<file path="config.mk">
export PLATFORM = ihp-sg13g2
export DESIGN_NAME = mul_share_arbiter
export DESIGN_NICKNAME = d
export VERILOG_FILES = /design/src/rtl/mul_share_arbiter.sv
export SDC_FILE = /design/constraint.sdc
export NUM_CORES = 1
export LEC_CHECK = 0
export BUFFER_PORTS_ARGS = -buffer_cell sg13g2_buf_4
export CAP_MARGIN = 30
export CORE_AREA = 24 24 164 167
export DETAILED_ROUTE_END_ITERATION = 16
export DIE_AREA = 0 0 188 191
export HOLD_SLACK_MARGIN = 0.02
export PLACE_DENSITY = 0.68
export REMOVE_ABC_BUFFERS = 1
export SLEW_MARGIN = 20
export SYNTH_ARGS = -nofsm -noshare
export SYNTH_HDL_FRONTEND = slang
export SYNTH_SLANG_ARGS = --single-unit
</file>
<file path="constraint.sdc">
create_clock -name clk -period 0.9 [get_ports clk]
set_input_delay 0.135 -clock clk [delete_from_list [all_inputs] [get_ports clk]]
set_output_delay 0.135 -clock clk [all_outputs]
set_load 0.1 [all_outputs]
</file>
<file path="src/rtl/mul_share_arbiter.sv">
// mul_share_arbiter: round-robin front end that shares one pipelined multiplier
// between two requesters. A tag pipeline that matches the multiplier latency
// carries each operation's {valid, id} forward, so the product that emerges
// from the multiplier is steered back to the requester that issued it.
module mul_share_arbiter #(
  parameter int unsigned W   = 53,
  parameter int unsigned LAT = 4
) (
  input  logic                     clk,
  input  logic                     rstN,
  input  logic                     enable,
  input  logic                     req0Valid,
  input  logic                     req1Valid,
  output logic                     req0Ready,
  output logic                     req1Ready,
  input  logic [W-1:0]             req0A,
  input  logic [W-1:0]             req0B,
  input  logic [W-1:0]             req1A,
  input  logic [W-1:0]             req1B,
  input  logic                     req0Signed,
  input  logic                     req1Signed,
  output logic                     res0Valid,
  output logic                     res1Valid,
  output logic [2*W-1:0]           resData,
  output logic                     mulRun,
  output logic                     mulSigned,
  output logic [W-1:0]             mulA,
  output logic [W-1:0]             mulB,
  input  logic [2*W-1:0]           mulOut,
  output logic [$clog2(LAT+1)-1:0] inFlight
);

  localparam int unsigned INFW = $clog2(LAT+1);

  logic           lastGrant;
  logic           grant0;
  logic           grant1;
  logic           xfer;
  logic           grantId;
  logic [LAT-1:0] tagValid;
  logic [LAT-1:0] tagId;
  logic [INFW-1:0] count;

  // Grant: a lone valid requester wins; a tie goes to the one not served last.
  // Gated by rstN so ready and run read low while reset is held.
  always_comb begin
    grant0 = 1'b0;
    grant1 = 1'b0;
    if (rstN && enable) begin
      if (req0Valid && req1Valid) begin
        grant0 = lastGrant;
        grant1 = ~lastGrant;
      end else begin
        grant0 = req0Valid;
        grant1 = req1Valid;
      end
    end
  end

  assign req0Ready = grant0;
  assign req1Ready = grant1;
  assign xfer      = grant0 | grant1;
  assign grantId   = grant1;

  // Operand mux: the granted requester drives the multiplier, zero when idle.
  always_comb begin
    mulA      = '0;
    mulB      = '0;
    mulSigned = 1'b0;
    if (grant0) begin
      mulA      = req0A;
      mulB      = req0B;
      mulSigned = req0Signed;
    end else if (grant1) begin
      mulA      = req1A;
      mulB      = req1B;
      mulSigned = req1Signed;
    end
  end

  // Remember who was served last; unchanged in cycles without a transfer.
  always_ff @(posedge clk or negedge rstN) begin
    if (!rstN) begin
      lastGrant <= 1'b1;
    end else if (xfer) begin
      lastGrant <= grantId;
    end
  end

  // Tag pipeline moves in lockstep with the multiplier, which advances only while run is high.
  always_ff @(posedge clk or negedge rstN) begin
    if (!rstN) begin
      tagValid <= '0;
      tagId    <= '0;
    end else if (mulRun) begin
      for (int unsigned i = 1; i < LAT; i++) begin
        tagValid[i] <= tagValid[i-1];
        tagId[i]    <= tagId[i-1];
      end
      tagValid[0] <= xfer;
      tagId[0]    <= grantId;
    end
  end

  assign mulRun = xfer | (|tagValid);

  // Result return: last tag stage selects which channel sees the product.
  always_comb begin
    res0Valid = tagValid[LAT-1] & ~tagId[LAT-1];
    res1Valid = tagValid[LAT-1] &  tagId[LAT-1];
    resData   = tagValid[LAT-1] ? mulOut : '0;
  end

  // Occupancy: number of valid tag stages.
  always_comb begin
    count = '0;
    for (int unsigned i = 0; i < LAT; i++) begin
      count = count + INFW'(tagValid[i]);
    end
  end

  assign inFlight = count;

endmodule

</file>
==> flow_metrics.env, run 1 <==
export IMPL_max_freq_mhz=790
export IMPL_p_leak_nw=496
export IMPL_finClkSkew_ns=0.000574
export IMPL_r2r_end="tagId[1]"
export IMPL_setup_violations=223
export IMPL_slowest_delay_ns=0.19
export IMPL_worstPathRequired_ns=0.76
export IMPL_min_path_cells=0
export IMPL_synth_top_area_cell="o21ai_1"
export IMPL_ys_seq_area_share_pct=9.08
export IMPL_final_nets=1471
export IMPL_holdWs_ns=0.277
export IMPL_grt_pass1_wl_um=63000
export IMPL_ys_types=24
export IMPL_hold_start="tagValid[0]"
export IMPL_root_buffer="buf_8"
export IMPL_port_buffers=545
export IMPL_clock_sinks=9
export IMPL_n_antenna_cell=0
export IMPL_avgSynthCellArea_um2=9.37
export IMPL_rsz0062_at_grt="yes"
export IMPL_crit_type="reg -> out"
export IMPL_cp_max_fo=7
export IMPL_place_congestion=0.745
export IMPL_vias=6247
export IMPL_finish_utilization_pct=85.2
export IMPL_dp_hpwl_um=38900
export IMPL_final_layout_size_suffix_gt1_share_pct=55.9
export IMPL_cp_cell_sequence="nand2b_1, nand2b_1, buf_8, buf_16, buf_16, o21ai_1, buf_8"
export IMPL_htree_levels=1
export IMPL_finalHoldViolations=0
export IMPL_final_area_mm2=0.0166
export IMPL_pwr_share_clk_pct=6.7
export IMPL_cts_buffers=3
export IMPL_track_usage_pct=16.9
export IMPL_wl_per_cell_um=41.4
export IMPL_grt_pass1_vias=6218
export IMPL_r2r_slack_ns=-0.03
export IMPL_netlist_instances=518
export IMPL_via_per_inst=5.46
export IMPL_synth_area_leaders="o21ai_1 (20%), and2_1 (20%), nand3_1 (20%)"
export IMPL_ant_nets=0
export IMPL_reg2reg_depth=5
export IMPL_clk_latency_ns=0.12
export IMPL_r2r_start="tagValid[2]"
export IMPL_power_density_mw_per_mm2=318
export IMPL_wl_um=47400
export IMPL_taps=0
export IMPL_clockBufferDepth=2
export IMPL_antenna_found_initial=0
export IMPL_cts_tree="done"
export IMPL_finalCriticalPeriod_ns=1.27
export IMPL_drc=0
export IMPL_grt_max_degree=9
export IMPL_dieWidth_um=188
export IMPL_max_cap_viol_count=0
export IMPL_status="finished with violations"
export IMPL_period_share_pct=141
export IMPL_die_h_um=191
export IMPL_synth_top_area_share_pct=20.4
export IMPL_ctsHoldBuffers=0
export IMPL_ys_ff_latch=9
export IMPL_num_rows=37
export IMPL_slowest_stage="dfrbpq_2"
export IMPL_ir_drop_uv=10300
export IMPL_synthToLayoutAreaGrowth_pct=243
export IMPL_worstPathArrival_ns=1.13
export IMPL_ios=546
export IMPL_drtIter0Drc=453
export IMPL_comb_power_share_pct=81.6
export IMPL_start_kind="register"
export IMPL_p_int_w=0.00284
export IMPL_drv_fanout=0
export IMPL_violations="negative setup slack"
export IMPL_die_area_mm2=0.0359
export IMPL_start_util_pct=24.8
export IMPL_slew_headroom_pct=91.4
export IMPL_setup_ws_ns=-0.366
export IMPL_dpl_cell_area_mm2=0.0135
export IMPL_crit_path_end_kind="output pin"
export IMPL_swShare_pct=46.3
export IMPL_worst_hold_path_endpoint="tagValid[1]"
export IMPL_fp_coreArea_mm2=0.0195
export IMPL_dr_pass1_iters=4
export IMPL_p_switching_w=0.00244
export IMPL_finalMaxSlewViolations=0
export IMPL_synth_warnings=1
export IMPL_path_clk_slew_ns=0.02
export IMPL_finalPower_w=0.00528
export IMPL_hp_class="reg -> reg"
export IMPL_grt_overflow=0
export IMPL_worst_pin_slew_ns=0.215
export IMPL_syn_area_mm2=0.00485
export IMPL_sequentialPowerShare_pct=11.7
==> state kept, by name, summed over array words and instances (netlist names) <==
| signal | count |
|---|---|
| tagId | 4 |
| tagValid | 4 |
| lastGrant | 1 |
==> final cells by class <==
class / instances / area (µm²)
clock inverter: 1 / 5.44
timing repair buffer: 676 / 12300
clock buffer: 3 / 70.8
fill: 627 / 2900
sequential: 9 / 443
inverter: 109 / 606
multi-input combinational: 347 / 3230
==> cell families after synthesis <==
logic type,synth area share (%)
AO/OA/AOI/OAI,20.8
flip-flops,9.08
multiplexers,1.50
buffers and inverters,24.9
AND/OR/NAND/NOR,42.8
XOR/XNOR,0.897
==> synthesized netlist by cell type, drive strengths merged <==
cell type  count
or2            1
nand2          2
nand2b         2
and2         108
nor2           3
xnor2          2
buf           53
inv          109
dfrbpq         9
a21oi          1
nor3           1
a21o           1
o21ai        109
nor4           1
nor2b          1
xor2           1
mux2           4
and4           1
nand3        108
and3           1
==> worst max-delay path, delay by kind of cell, from the launching register on <==
kind	cells	cell delay (ns)
buf+inv	4	0.47
flops	1	0.19
simple gates	2	0.17
compound gates	1	0.17
==> power groups by stage <==
stage / registers, W / clock network [W] / logic, W
CTS: 0.000618 / 0.000359 / 0.00417
detailed placement: 0.000618 / 0 / 0.00353
finish: 0.000618 / 0.000355 / 0.00431
floorplan: 0.000632 / 0 / 0.00183
global placement: 0.000616 / 0 / 0.00350
global route: 0.000620 / 0.000375 / 0.00444
==> placed cells by master, fill, tap and decap left out <==
cell type / synthesis / final
buf_4: 16 / 337
buf_8: 2 / 251
nand3_1: 108 / 108
or2_1: 1 / 1
o21ai_1: 109 / 109
nor2_1: 3 / 3
buf_1: 11 / 44
xor2_1: 1 / 1
nor2b_1: 1 / 1
nand2b_1: 2 / 2
buf_16: 1 / 22
dfrbpq_1: 9 / 8
nand2_2: 0 / 1
nor4_2: 0 / 1
and4_1: 1 / 1
and2_1: 108 / 108
nor3_2: 0 / 1
dfrbpq_2: 0 / 1
xnor2_1: 2 / 2
a21o_1: 1 / 1
a21oi_1: 1 / 1
inv_8: 0 / 1
and3_1: 1 / 1
nand2_1: 2 / 1
mux2_1: 4 / 4
buf_2: 23 / 25
inv_1: 109 / 109
==> through the flow <==
step	setup slack [ns]	setup TNS, ns	instances
3_5_place_dp	-0.466	-31.23	1122
3_3_place_gp	-0.272	-25.04	1120
5_1_grt	-0.413	-59.11	1145
6_report	-0.366	-46.42	1145
4_1_cts	-0.354	-46.67	1137
2_1_floorplan	-2.43	-352.42	465
==> worst max-delay path by stage <==
stage                         start        to
after floorplan           req1Valid   mulA[0]
after global placement    req1Valid  mulB[41]
after detailed placement  req1Valid  mulA[20]
after CTS                 lastGrant   mulA[8]
after global routing      lastGrant  mulA[28]
final                     lastGrant  mulA[19]
==> what timing repair did <==
item | 4_1_cts | 5_1_grt
pin swaps | 22 | 27
resized for setup | 274 | 25
endpoints found under the setup margin | 224 | 225
setup buffers | 11 | 9
==> routing by layer <==
metal	track usage [%]	wire, µm	vias up
Metal3	29.2	23300	298
Metal2	38.2	21300	3028
Metal1	-	-	2901
Metal4	1.44	2460	20
Metal5	0.0675	311	-
(Power assumes the default switching activity.)
==> run 2, diff against run 1 <==
--- a/config.mk
+++ b/config.mk
@@ -17,3 +17,4 @@
 export SYNTH_ARGS = -nofsm -noshare
 export SYNTH_HDL_FRONTEND = slang
 export SYNTH_SLANG_ARGS = --single-unit
+export TNS_END_PERCENT = 100
==> constraint.sdc (replaced) <==
create_clock -name clk -period 0.9 [get_ports clk]
set_input_delay 0 -clock clk [delete_from_list [all_inputs] [get_ports clk]]
set_output_delay 0 -clock clk [all_outputs]
set_load 0.1 [all_outputs]
==> flow_metrics.env, run 2 (same netlist as run 1, synthesis figures left out) <==
export IMPL_r2r_end="tagId[2]"
export IMPL_max_freq_mhz=866
export IMPL_grt_max_degree=9
export IMPL_final_layout_size_suffix_gt1_share_pct=57.3
export IMPL_final_cell_mix="buf_4 (383), buf_8 (211), inv_1 (109), o21ai_1 (109), nand3_1 (108)"
export IMPL_die_h_um=191
export IMPL_finClkSkew_ns=0.00205
export IMPL_fillers=666
export IMPL_cts_tree="done"
export IMPL_dieWidth_um=188
export IMPL_holdWs_ns=0.109
export IMPL_setup_violations=109
export IMPL_reg_top3="tagId: 4 flops, tagValid: 4 flops, lastGrant: 1 flops"
export IMPL_worstPathRequired_ns=0.90
export IMPL_finalMaxSlewViolations=0
export IMPL_ctsHoldBuffers=0
export IMPL_max_cap_viol_count=0
export IMPL_r2r_slack_ns=0.12
export IMPL_hold_start="req1Valid"
export IMPL_drc=0
export IMPL_period_share_pct=128
export IMPL_grt_pass1_vias=6003
export IMPL_clk_latency_ns=0.12
export IMPL_wl_um=46900
export IMPL_die_area_mm2=0.0359
export IMPL_finish_utilization_pct=83.8
export IMPL_place_inst=1118
export IMPL_grt_pass1_wl_um=58800
export IMPL_via_per_inst=5.49
export IMPL_synthToLayoutAreaGrowth_pct=237
export IMPL_clock_sinks=9
export IMPL_num_rows=37
export IMPL_root_buffer="buf_8"
export IMPL_ant_nets=0
export IMPL_worst_hold_path_endpoint="tagValid[0]"
export IMPL_place_congestion=0.754
export IMPL_r2r_start="tagValid[1]"
export IMPL_clockBufferDepth=2
export IMPL_crit_path_end_kind="output pin"
export IMPL_slew_headroom_pct=90.9
export IMPL_start_kind="register"
export IMPL_ios=546
export IMPL_finalHoldViolations=0
export IMPL_drtIter0Drc=411
export IMPL_hp_class="in -> reg"
export IMPL_ir_drop_uv=7480
export IMPL_layout_commonest_cell="buf_4"
export IMPL_finalCriticalPeriod_ns=1.15
export IMPL_wl_metal2_um=21200
export IMPL_reg2reg_depth=4
export IMPL_worstPathArrival_ns=1.15
export IMPL_setup_ws_ns=-0.255
export IMPL_cts_buffers=3
export IMPL_htree_levels=1
export IMPL_worst_pin_slew_ns=0.228
export IMPL_min_path_cells=3
export IMPL_final_area_mm2=0.0164
export IMPL_vias=6251
export IMPL_cp_max_fo=7
export IMPL_path_clk_slew_ns=0.02
export IMPL_grt_overflow=0
export IMPL_status="finished with violations"
export IMPL_crit_type="reg -> out"
export IMPL_fp_coreArea_mm2=0.0195
export IMPL_port_buffers=545
export IMPL_p_leak_nw=496
export IMPL_drv_fanout=0
export IMPL_antenna_found_initial=0
export IMPL_dr_pass1_iters=5
export IMPL_track_usage_pct=15.8
export IMPL_rsz0062_at_grt="yes"
export IMPL_dpl_cell_area_mm2=0.0134
export IMPL_violations="negative setup slack"
export IMPL_start_util_pct=24.8
export IMPL_routed_wl_metal4_um=1830
export IMPL_power_density_mw_per_mm2=323
export IMPL_wl_metal3_um=23700
export IMPL_final_nets=1464
export IMPL_taps=0
export IMPL_dp_hpwl_um=38700
export IMPL_wl_per_cell_um=41.2
export IMPL_n_antenna_cell=0
export IMPL_layoutNonFillerInstCount=1138
==> run 2: changes by cell type in the layout (fill, tap and decap cells not counted), sizes merged <==
cell	before	now
buf	679	672
==> run 2: where the power goes <==
group | switching, W | internal, W
Clock | 0.000101 | 0.000248
Combinational | 0.00230 | 0.00202
Sequential | 0.0000215 | 0.000595
==> run 2: repair_timing <==
| item | 4_1_cts | 5_1_grt |
|---|---|---|
| setup endpoints to repair | 182 | 174 |
| pin swaps | 23 | 63 |
| gates resized for setup | 208 | 95 |
| setup buffers | 7 | 9 |
==> run 2: worst max-delay path by stage <==
stage | startpoint | depth (start not counted) | slack, ns | to
floorplan | lastGrant | 3 | -2.29 | mulA[0]
global placement | enable | 7 | -0.06 | mulA[47]
detailed placement | enable | 8 | -0.22 | mulB[2]
CTS | lastGrant | 7 | -0.19 | mulA[30]
global route | lastGrant | 7 | -0.31 | mulA[44]
finish | lastGrant | 7 | -0.25 | mulA[44]
==> run 2: stage by stage <==
stage	setup TNS [ns]	total power, W	setup WS, ns
6_report	-15.12	0.00529	-0.255
5_1_grt	-22.20	0.00544	-0.310
4_1_cts	-14.95	0.00499	-0.187
3_5_place_dp	-6.82	0.00413	-0.222
3_3_place_gp	-2.07	0.00409	-0.0564
2_1_floorplan	-321.91	0.00246	-2.29
==> run 2: cell type report <==
class,instances,area (µm²),area share (%)
Clock buffer,3,70.8,0.432
Multi-Input combinational cell,347,3240,19.8
Inverter,109,595,3.63
Sequential cell,9,445,2.71
Timing Repair Buffer,669,12000,73.4
Clock inverter,1,5.44,0.0332
==> run 2: layer usage <==
| layer | global-route usage [%] | share of wire (%) | vias up |
|---|---|---|---|
| Metal1 | - | - | 2887 |
| Metal2 | 35.4 | 45 | 3062 |
| Metal3 | 28.5 | 51 | 288 |
| Metal4 | 0.150 | 3.9 | 14 |
| Metal5 | 0 | 0.36 | - |
==> run 2: worst max-delay path, stage by stage, from the launching register on <==
cell      delay [ns]
dfrbpq_2        0.19
nand2b_1        0.09
nand2b_2        0.09
buf_8           0.12
buf_16          0.08
buf_1           0.08
o21ai_1         0.21
buf_8           0.17
==> run 3, diff against run 2 <==
--- a/config.mk
+++ b/config.mk
@@ -13,7 +13,7 @@
 export HOLD_SLACK_MARGIN = 0.02
 export PLACE_DENSITY = 0.68
 export REMOVE_ABC_BUFFERS = 1
-export SLEW_MARGIN = 20
+export SLEW_MARGIN = 25
 export SYNTH_ARGS = -nofsm -noshare
 export SYNTH_HDL_FRONTEND = slang
 export SYNTH_SLANG_ARGS = --single-unit
==> constraint.sdc (replaced) <==
create_clock -name clk -period 1.1 [get_ports clk]
set_input_delay 0 -clock clk [delete_from_list [all_inputs] [get_ports clk]]
set_output_delay 0 -clock clk [all_outputs]
set_load 0.1 [all_outputs]
==> flow_metrics.env, run 3 (same netlist as run 1, synthesis figures left out) <==
export IMPL_clockBufferDepth=2
export IMPL_wl_metal3_um=22300
export IMPL_clk_latency_ns=0.13
export IMPL_path_clk_slew_ns=0.03
export IMPL_finalHoldViolations=0
export IMPL_comb_power_share_pct=79.2
export IMPL_dieWidth_um=188
export IMPL_reg_top3="tagId: 4 flops, tagValid: 4 flops, lastGrant: 1 flops"
export IMPL_taps=0
export IMPL_max_freq_mhz=914
export IMPL_worstPathRequired_ns=1.10
export IMPL_cts_buffers=3
export IMPL_p_int_w=0.00196
export IMPL_ir_drop_uv=5470
export IMPL_finClkSkew_ns=0.00132
export IMPL_antenna_found_initial=0
export IMPL_worst_pin_slew_ns=0.306
export IMPL_drc=0
export IMPL_cp_max_fo=8
export IMPL_grt_pass1_vias=5647
export IMPL_final_cell_mix="buf_4 (478), inv_1 (110), o21ai_1 (109)"
export IMPL_power_density_mw_per_mm2=270
export IMPL_layout_commonest_cell="buf_4"
export IMPL_place_congestion=0.755
export IMPL_reg2reg_depth=3
export IMPL_status="finished, final reports clean"
export IMPL_finalCriticalPeriod_ns=1.09
export IMPL_dr_pass1_iters=4
export IMPL_root_buffer="buf_8"
export IMPL_start_kind="register"
export IMPL_wl_um=42200
export IMPL_dp_hpwl_um=38600
export IMPL_routed_wl_metal4_um=1230
export IMPL_cts_tree="done"
export IMPL_num_rows=37
export IMPL_htree_levels=1
export IMPL_final_nets=1438
export IMPL_ios=546
export IMPL_track_usage_pct=14.9
export IMPL_n_antenna_cell=0
export IMPL_period_share_pct=99.5
export IMPL_swShare_pct=48.8
export IMPL_sequentialPowerShare_pct=13.1
export IMPL_fillers=909
export IMPL_clock_sinks=9
export IMPL_finalMaxSlewViolations=0
export IMPL_pwr_share_clk_pct=7.7
export IMPL_max_cap_viol_count=0
export IMPL_wl_metal2_um=18700
export IMPL_final_layout_size_suffix_gt1_share_pct=53.7
export IMPL_ant_nets=0
export IMPL_crit_path_end_kind="output pin"
export IMPL_grt_overflow=0
export IMPL_rsz0062_at_grt="yes"
export IMPL_p_switching_w=0.00187
export IMPL_slew_headroom_pct=87.8
export IMPL_via_per_inst=5.07
export IMPL_start_util_pct=24.8
export IMPL_fp_coreArea_mm2=0.0195
export IMPL_drtIter0Drc=450
export IMPL_port_buffers=545
export IMPL_finalSetupTns_ns=0
export IMPL_die_h_um=191
export IMPL_hp_class="in -> async"
export IMPL_setup_violations=0
export IMPL_drv_fanout=0
export IMPL_wl_per_cell_um=38.0
export IMPL_worstPathArrival_ns=1.09
export IMPL_vias=5642
export IMPL_synthToLayoutAreaGrowth_pct=193
export IMPL_crit_type="reg -> out"
export IMPL_grt_pass1_wl_um=55200
export IMPL_p_leak_nw=541
export IMPL_finalPower_w=0.00384
export IMPL_die_area_mm2=0.0359
export IMPL_grt_max_degree=9
-- run 3: cell count changes in the layout (fill, tap and decap cells not counted), moves of 6 or more --
cell,delta
buf_2,-6
buf_16,-19
and2_2,-6
buf_1,+20
buf_4,+95
buf_8,-116
and2_1,+6
-- run 3: area by class of cell --
| cell class | count | area [µm²] | area share (%) |
|---|---|---|---|
| timing repair buffer | 643 | 9890 | 69.6 |
| multi-input combinational | 347 | 3220 | 22.6 |
| inverter | 109 | 593 | 4.17 |
| sequential | 9 | 445 | 3.13 |
| clock buffer | 3 | 70.8 | 0.498 |
| clock inverter | 1 | 5.44 | 0.0383 |
-- run 3: what timing repair did --
item,in CTS,in global routing
resized for setup,67,79
gates cloned,0,0
endpoints found under the setup margin,101,114
pin swaps,8,19
hold buffers,0,0
setup buffers,1,7
-- run 3: power by group through the flow --
stage | logic [W] | registers, W | clock network [W]
2_1_floorplan | 0.00150 | 0.000517 | 0
5_1_grt | 0.00315 | 0.000507 | 0.000311
3_3_place_gp | 0.00275 | 0.000504 | 0
6_report | 0.00304 | 0.000504 | 0.000295
3_5_place_dp | 0.00277 | 0.000505 | 0
4_1_cts | 0.00288 | 0.000504 | 0.000301
-- run 3: layer usage --
layer / part of all wire (%) / GRT usage, %
Metal4: 2.9 / 0.437
Metal5: 0.12 / 0
Metal3: 53 / 27.6
Metal2: 44 / 32.0
-- run 3: final timing paths --
check	startpoint	end	slack, ns
min in group clk	enable	tagValid[0]	0.06
max reg2reg	tagValid[1]	tagId[3]	0.19
max in group asynchronous	rstN	tagId[0]	0.76
max	lastGrant	mulB[45]	0.006
min reg2reg	tagValid[0]	tagValid[1]	0.25
min	rstN	tagValid[3]	0.06
-- run 3: critical path, stage by stage (launching register included) --
cell and delay, ns:
dfrbpq_2 0.19, nand2b_1 0.08, nand2b_2 0.09, buf_8 0.11, buf_16 0.08, buf_8 0.08
o21ai_1 0.16, buf_8 0.16
-- run 3: through the flow --
stage	util, %	hold slack, ns	cell area, µm²	setup WS [ns]	cells
2_1_floorplan	-	0.0970	4240	-2.09	465
3_3_place_gp	66.0	0.190	12900	0.0700	1099
3_5_place_dp	66.2	0.194	12900	-0.140	1102
4_1_cts	69.0	0.0514	13500	-0.0132	1105
5_1_grt	72.8	0.0545	14200	-0.0592	1112
6_report	72.8	0.0632	14200	0.00557	1112
